==> config.mk <==
export PLATFORM = asap7
export DESIGN_NAME = lut_sweeper
export DESIGN_NICKNAME = d
export VERILOG_FILES = /design/src/rtl/lut_sweeper.sv
export SDC_FILE = /design/constraint.sdc
export NUM_CORES = 1
export LEC_CHECK = 0
export BUFFER_PORTS_ARGS = -buffer_cell BUFx4_ASAP7_75t_R
export CORE_ASPECT_RATIO = 0.75
export CORE_MARGIN = 1.5
export CORE_UTILIZATION = 35
export CORNER = WC
export DETAILED_ROUTE_END_ITERATION = 16
export GPL_ROUTABILITY_DRIVEN = 0
export GPL_TIMING_DRIVEN = 0
export SYNTH_ARGS = -nofsm -noshare
export SYNTH_HDL_FRONTEND = slang
export SYNTH_SLANG_ARGS = --single-unit
==> constraint.sdc <==
# times in ps, capacitances in fF
create_clock -name clk -period 1330 [get_ports clk]
set_input_delay 266 -clock clk [delete_from_list [all_inputs] [get_ports clk]]
set_output_delay 266 -clock clk [all_outputs]
set_load 1 [all_outputs]
==> src/rtl/lut_sweeper.sv <==
// Run-time programmable N-input truth table with registered lookup, serial
// MSB-first reprogramming and a sweep engine that lists every entry and counts the ones.
module lut_sweeper #(
  parameter int N = 4,
  parameter logic [(1<<N)-1:0] INIT = 16'h0AC5
) (
  input  logic         clk,
  input  logic         rst,
  input  logic [N-1:0] x,
  output logic         y,
  input  logic         load_en,
  input  logic         load_bit,
  output logic         load_done,
  input  logic         sweep_start,
  output logic         sweep_busy,
  output logic         sweep_valid,
  output logic [N-1:0] sweep_idx,
  output logic         sweep_y,
  output logic         sweep_done,
  output logic [N:0]   ones_cnt
);

  localparam int W = 1 << N;
  localparam logic [N:0] LAST_BIT = (N+1)'(W - 1);
  localparam logic [N-1:0] LAST_IDX = '1;

  typedef enum logic [1:0] {IDLE, LOAD, SWEEP, DONE} state_t;

  state_t         state_q, state_d;
  logic [W-1:0]   table_q, table_d;
  logic [W-1:0]   shadow_q, shadow_d;
  logic [N:0]     cnt_q, cnt_d;
  logic [N-1:0]   k_q, k_d;
  logic [N:0]     ones_q, ones_d;
  logic           y_q, y_d;
  logic           load_done_q, load_done_d;

  always_comb begin
    state_d     = state_q;
    table_d     = table_q;
    shadow_d    = shadow_q;
    cnt_d       = cnt_q;
    k_d         = k_q;
    ones_d      = ones_q;
    load_done_d = 1'b0;
    case (state_q)
      IDLE: begin
        // A load request takes priority; a simultaneous sweep request is dropped.
        if (load_en) begin
          shadow_d = {shadow_q[W-2:0], load_bit};
          cnt_d    = {{N{1'b0}}, 1'b1};
          state_d  = LOAD;
        end else if (sweep_start) begin
          k_d     = '0;
          ones_d  = '0;
          state_d = SWEEP;
        end
      end
      LOAD: begin
        if (load_en) begin
          shadow_d = {shadow_q[W-2:0], load_bit};
          if (cnt_q == LAST_BIT) begin
            table_d     = shadow_d;
            load_done_d = 1'b1;
            cnt_d       = '0;
            state_d     = IDLE;
          end else begin
            cnt_d = cnt_q + 1'b1;
          end
        end else begin
          cnt_d   = '0;
          state_d = IDLE;
        end
      end
      SWEEP: begin
        ones_d = ones_q + {{N{1'b0}}, table_q[k_q]};
        if (k_q == LAST_IDX) begin
          state_d = DONE;
        end else begin
          k_d = k_q + 1'b1;
        end
      end
      DONE: begin
        k_d     = '0;
        state_d = IDLE;
      end
      default: state_d = IDLE;
    endcase
    // The lookup sees a table committed at this same edge.
    y_d = table_d[x];
  end

  always_ff @(posedge clk or posedge rst) begin
    if (rst) begin
      state_q     <= IDLE;
      table_q     <= INIT;
      shadow_q    <= '0;
      cnt_q       <= '0;
      k_q         <= '0;
      ones_q      <= '0;
      y_q         <= 1'b0;
      load_done_q <= 1'b0;
    end else begin
      state_q     <= state_d;
      table_q     <= table_d;
      shadow_q    <= shadow_d;
      cnt_q       <= cnt_d;
      k_q         <= k_d;
      ones_q      <= ones_d;
      y_q         <= y_d;
      load_done_q <= load_done_d;
    end
  end

  assign y           = y_q;
  assign load_done   = load_done_q;
  assign sweep_valid = (state_q == SWEEP);
  assign sweep_busy  = (state_q == SWEEP) || (state_q == DONE);
  assign sweep_done  = (state_q == DONE);
  assign sweep_idx   = sweep_valid ? k_q : '0;
  assign sweep_y     = sweep_valid & table_q[k_q];
  assign ones_cnt    = ones_q;

endmodule

==> results by group <==
Layout
  • Final std cells w/o fill: 443
  • Layout net count: 385
  • Share of layout cells above drive strength 1: 34.7%
  • Synth-to-Final Area Change: 19.2%
  • Diodes inserted: 0
  • Filler cells: 577

Placed design
  • Placed cell count: approximately 440
  • DPL Wire Length: slightly above 600 um
  • Port Buf Inserts: 23
  • Pre-CTS setup slack: 634 ps

Synthesis
  • Cells after Synth: 297
  • Most instantiated cells after synthesis: DFFASRHQNx1, INVx1, NAND2x1, OA21x2, OA211x2
  • Post-synth cell types: 28
  • Area contributors post-synth: DFFASRHQNx1, NAND2x1, OA21x2
  • Most numerous cell in the Yosys netlist: DFFASRHQNx1
  • Synthesized area per cell: 0.136 um2
  • Synth top area share: 46.1%
  • Top_reg_cell synth: DFFASRHQNx1
  • Sequential fraction of the synthesis area: ~46%
  • Synth Warn #: 1
  • Ys async rst share: 100%
  • Number of synthesized register bits: 49
  • Yosys top cell by area: DFFASRHQNx1
  • Netlist Area Pre-Place: a little over 40 um2

CTS
  • Hold Buf Count CTS: 0
  • Post_cts resized: 0
  • TritonCTS buffer count: 5
  • Clk slew on worst S/H paths: 42 ps
  • CTS Buffer Depth: 2
  • Worst-skew pair later-pin latency: roughly 85 ps
  • Clock tree root driver cell: BUFx4
  • H-tree Lvls: 2
  • Clock sinks: 49
  • Post CTS Setup Buffer Count: 0
  • CTS tree: built

Floorplan
  • Die ar.: 189 um2
  • Rows: 33
  • Initial core utilization: about 37%
  • Die Wd: 15.4 um
  • Die H: between 10 and 15 um
  • IO Pins: 24
  • CORE AREA: 110 um2

Timing
  • Relative slew slack: 63.3%
  • Min setup slack post-route: 589 ps
  • Final min period: 741 ps
  • Slew Viols, Final: 0
  • Fin Clk Skew: between 6 and 7 ps
  • Fin crit share: 55.7%
  • Unrepaired setup endpoints after global routing: no
  • Final Hold Viols: 0
  • Tightest Pin Transition: 117 ps
  • Max Clk Rate: approximately 1.3 GHz
  • Min Hold Slack: about 100 ps
  • Setup violators final: 0
  • Final TNS setup: 0 ps

Power and ir drop
  • Power per cell area: ~2400 nW/um2
  • Worst vdd ir: 0.551 mV
  • LEAKAGE: about 500 nW

Detailed routing
  • DR WL/cell: between 1.5 and 2 um
  • Remaining DRCs: 0
  • DRT Pass-1 Iters: 3
  • Vias per cell: 6.23
  • Drt initial violations: 64
  • Post-Route WL: 787 um
  • Post-DRT Antenna Nets: 0
  • Via count: 2759

Global route
  • Total global-route track usage: around 5%
  • Largest net degree at the start of global routing: 28
  • Vias in the first global route: between 2000 and 2500
  • GR Overflow Total: 0
  • First-pass GRT wire length: around 1200 um

Critical path
  • Critical Path RT: 1064 ps
  • CP Class: reg2out
  • WP data arrival: 475 ps
  • CP max FO: 8
  • CP endpoint kind: output port
  • Startpoint types: flip-flop

Hold path
  • Hold WC Path Type: reg2reg

Run status
  • Status: completed

Flow run
  • Max-Cap Viols: 0
-- state kept, by name, indices dropped and copies added (netlist names) --
| name | flops |
|---|---|
| ones_cnt | 5 |
| load_done | 1 |
| cnt_q | 5 |
| y | 1 |
| table_q | 16 |
| shadow_q | 15 |
| k_q | 4 |
| state_q | 2 |
-- critical path, cell delays in order (launching register included) --
cell         delay (ps)
DFFASRHQNx1         123
INVx1                51
OA211x2              71
OA33x2               74
AND3x1               32
BUFx4                39
-- final cells by class --
| type | count | area, um2 | share of cell area, % |
|---|---|---|---|
| Buffer | 19 | 1.47 | 3.06 |
| Clock buffer | 7 | 0.919 | 1.91 |
| Clock inverter | 1 | 0.0875 | 0.182 |
| Inverter | 48 | 2.16 | 4.49 |
| Multi-Input combinational cell | 180 | 18.1 | 37.7 |
| Sequential cell | 49 | 18.6 | 38.7 |
| Tap cell | 66 | 1.92 | 4.00 |
| Tie cell | 49 | 2.14 | 4.46 |
| Timing Repair Buffer | 24 | 2.67 | 5.55 |
-- cells in the final DEF, fill, tap and decap left out, types with 2 or more instances in the layout --
master,synthesis,final
BUFx4,0,28
NAND2x1,46,46
OA211x2,18,18
BUFx10,0,2
INVx1,46,45
BUFx2,17,17
TIEHIx1,1,49
AO32x1,4,4
AO21x1,8,8
OAI21x1,6,6
DFFASRHQNx1,49,49
OA33x2,2,2
OR2x2,10,10
AND2x2,12,12
INVx2,2,2
OR3x1,5,5
OA21x2,27,27
AND3x1,10,10
NOR2x1,13,13
AO33x2,4,4
OA31x2,4,4
OR4x1,5,5
-- metal layers --
metal / wire [um] / global-route usage (%)
M4: 51 / 1.49
M5: 17 / 0.959
M6: 0 / 0
M7: 0 / 0
M2: 364 / 12.8
M3: 353 / 9.00
-- power breakdown --
part | total [W] | internal (W) | switching (W)
clock | 0.0000218 | 0.0000106 | 0.0000112
combinational | 0.0000464 | 0.0000226 | 0.0000234
sequential | 0.0000485 | 0.0000414 | 0.00000694
-- metrics by stage --
step           total power (W)  area [um2]  utilization, %
2_1_floorplan        0.0000859        42.4               -
3_3_place_gp         0.0000954        46.7            42.4
3_5_place_dp         0.0000960        47.0            42.7
4_1_cts               0.000117        48.1            43.6
5_1_grt               0.000121        48.1            43.6
6_report              0.000117        48.1            43.6
-- final timing paths --
path / from / end / slack [ps] / cells after the start
worst max-delay path: k_q[0] / sweep_y / 589 / 5
worst min-delay path: cnt_q[4] / cnt_q[4] / 98 / 2
worst max register to register: cnt_q[0] / y / 788 / 7
worst min register to register: cnt_q[4] / cnt_q[4] / 98 / 2
max in group asynchronous: rst / table_q[11] / 997 / 3
min in group asynchronous: rst / shadow_q[4] / 210 / 2
-- kinds of logic (layout without fill, tap and decap cells) --
group                  count (synthesis)  count (layout)  synth area share, %
AOI/OAI and AO/OA                     76              76                 22.0
other                                  1              49                0.108
buffers and inverters                 67              99                 8.93
DFF                                   49              49                 46.1
and+or+nand+nor                      104             104                 22.9
No activity file was read; power rests on OpenSTA's default activity.
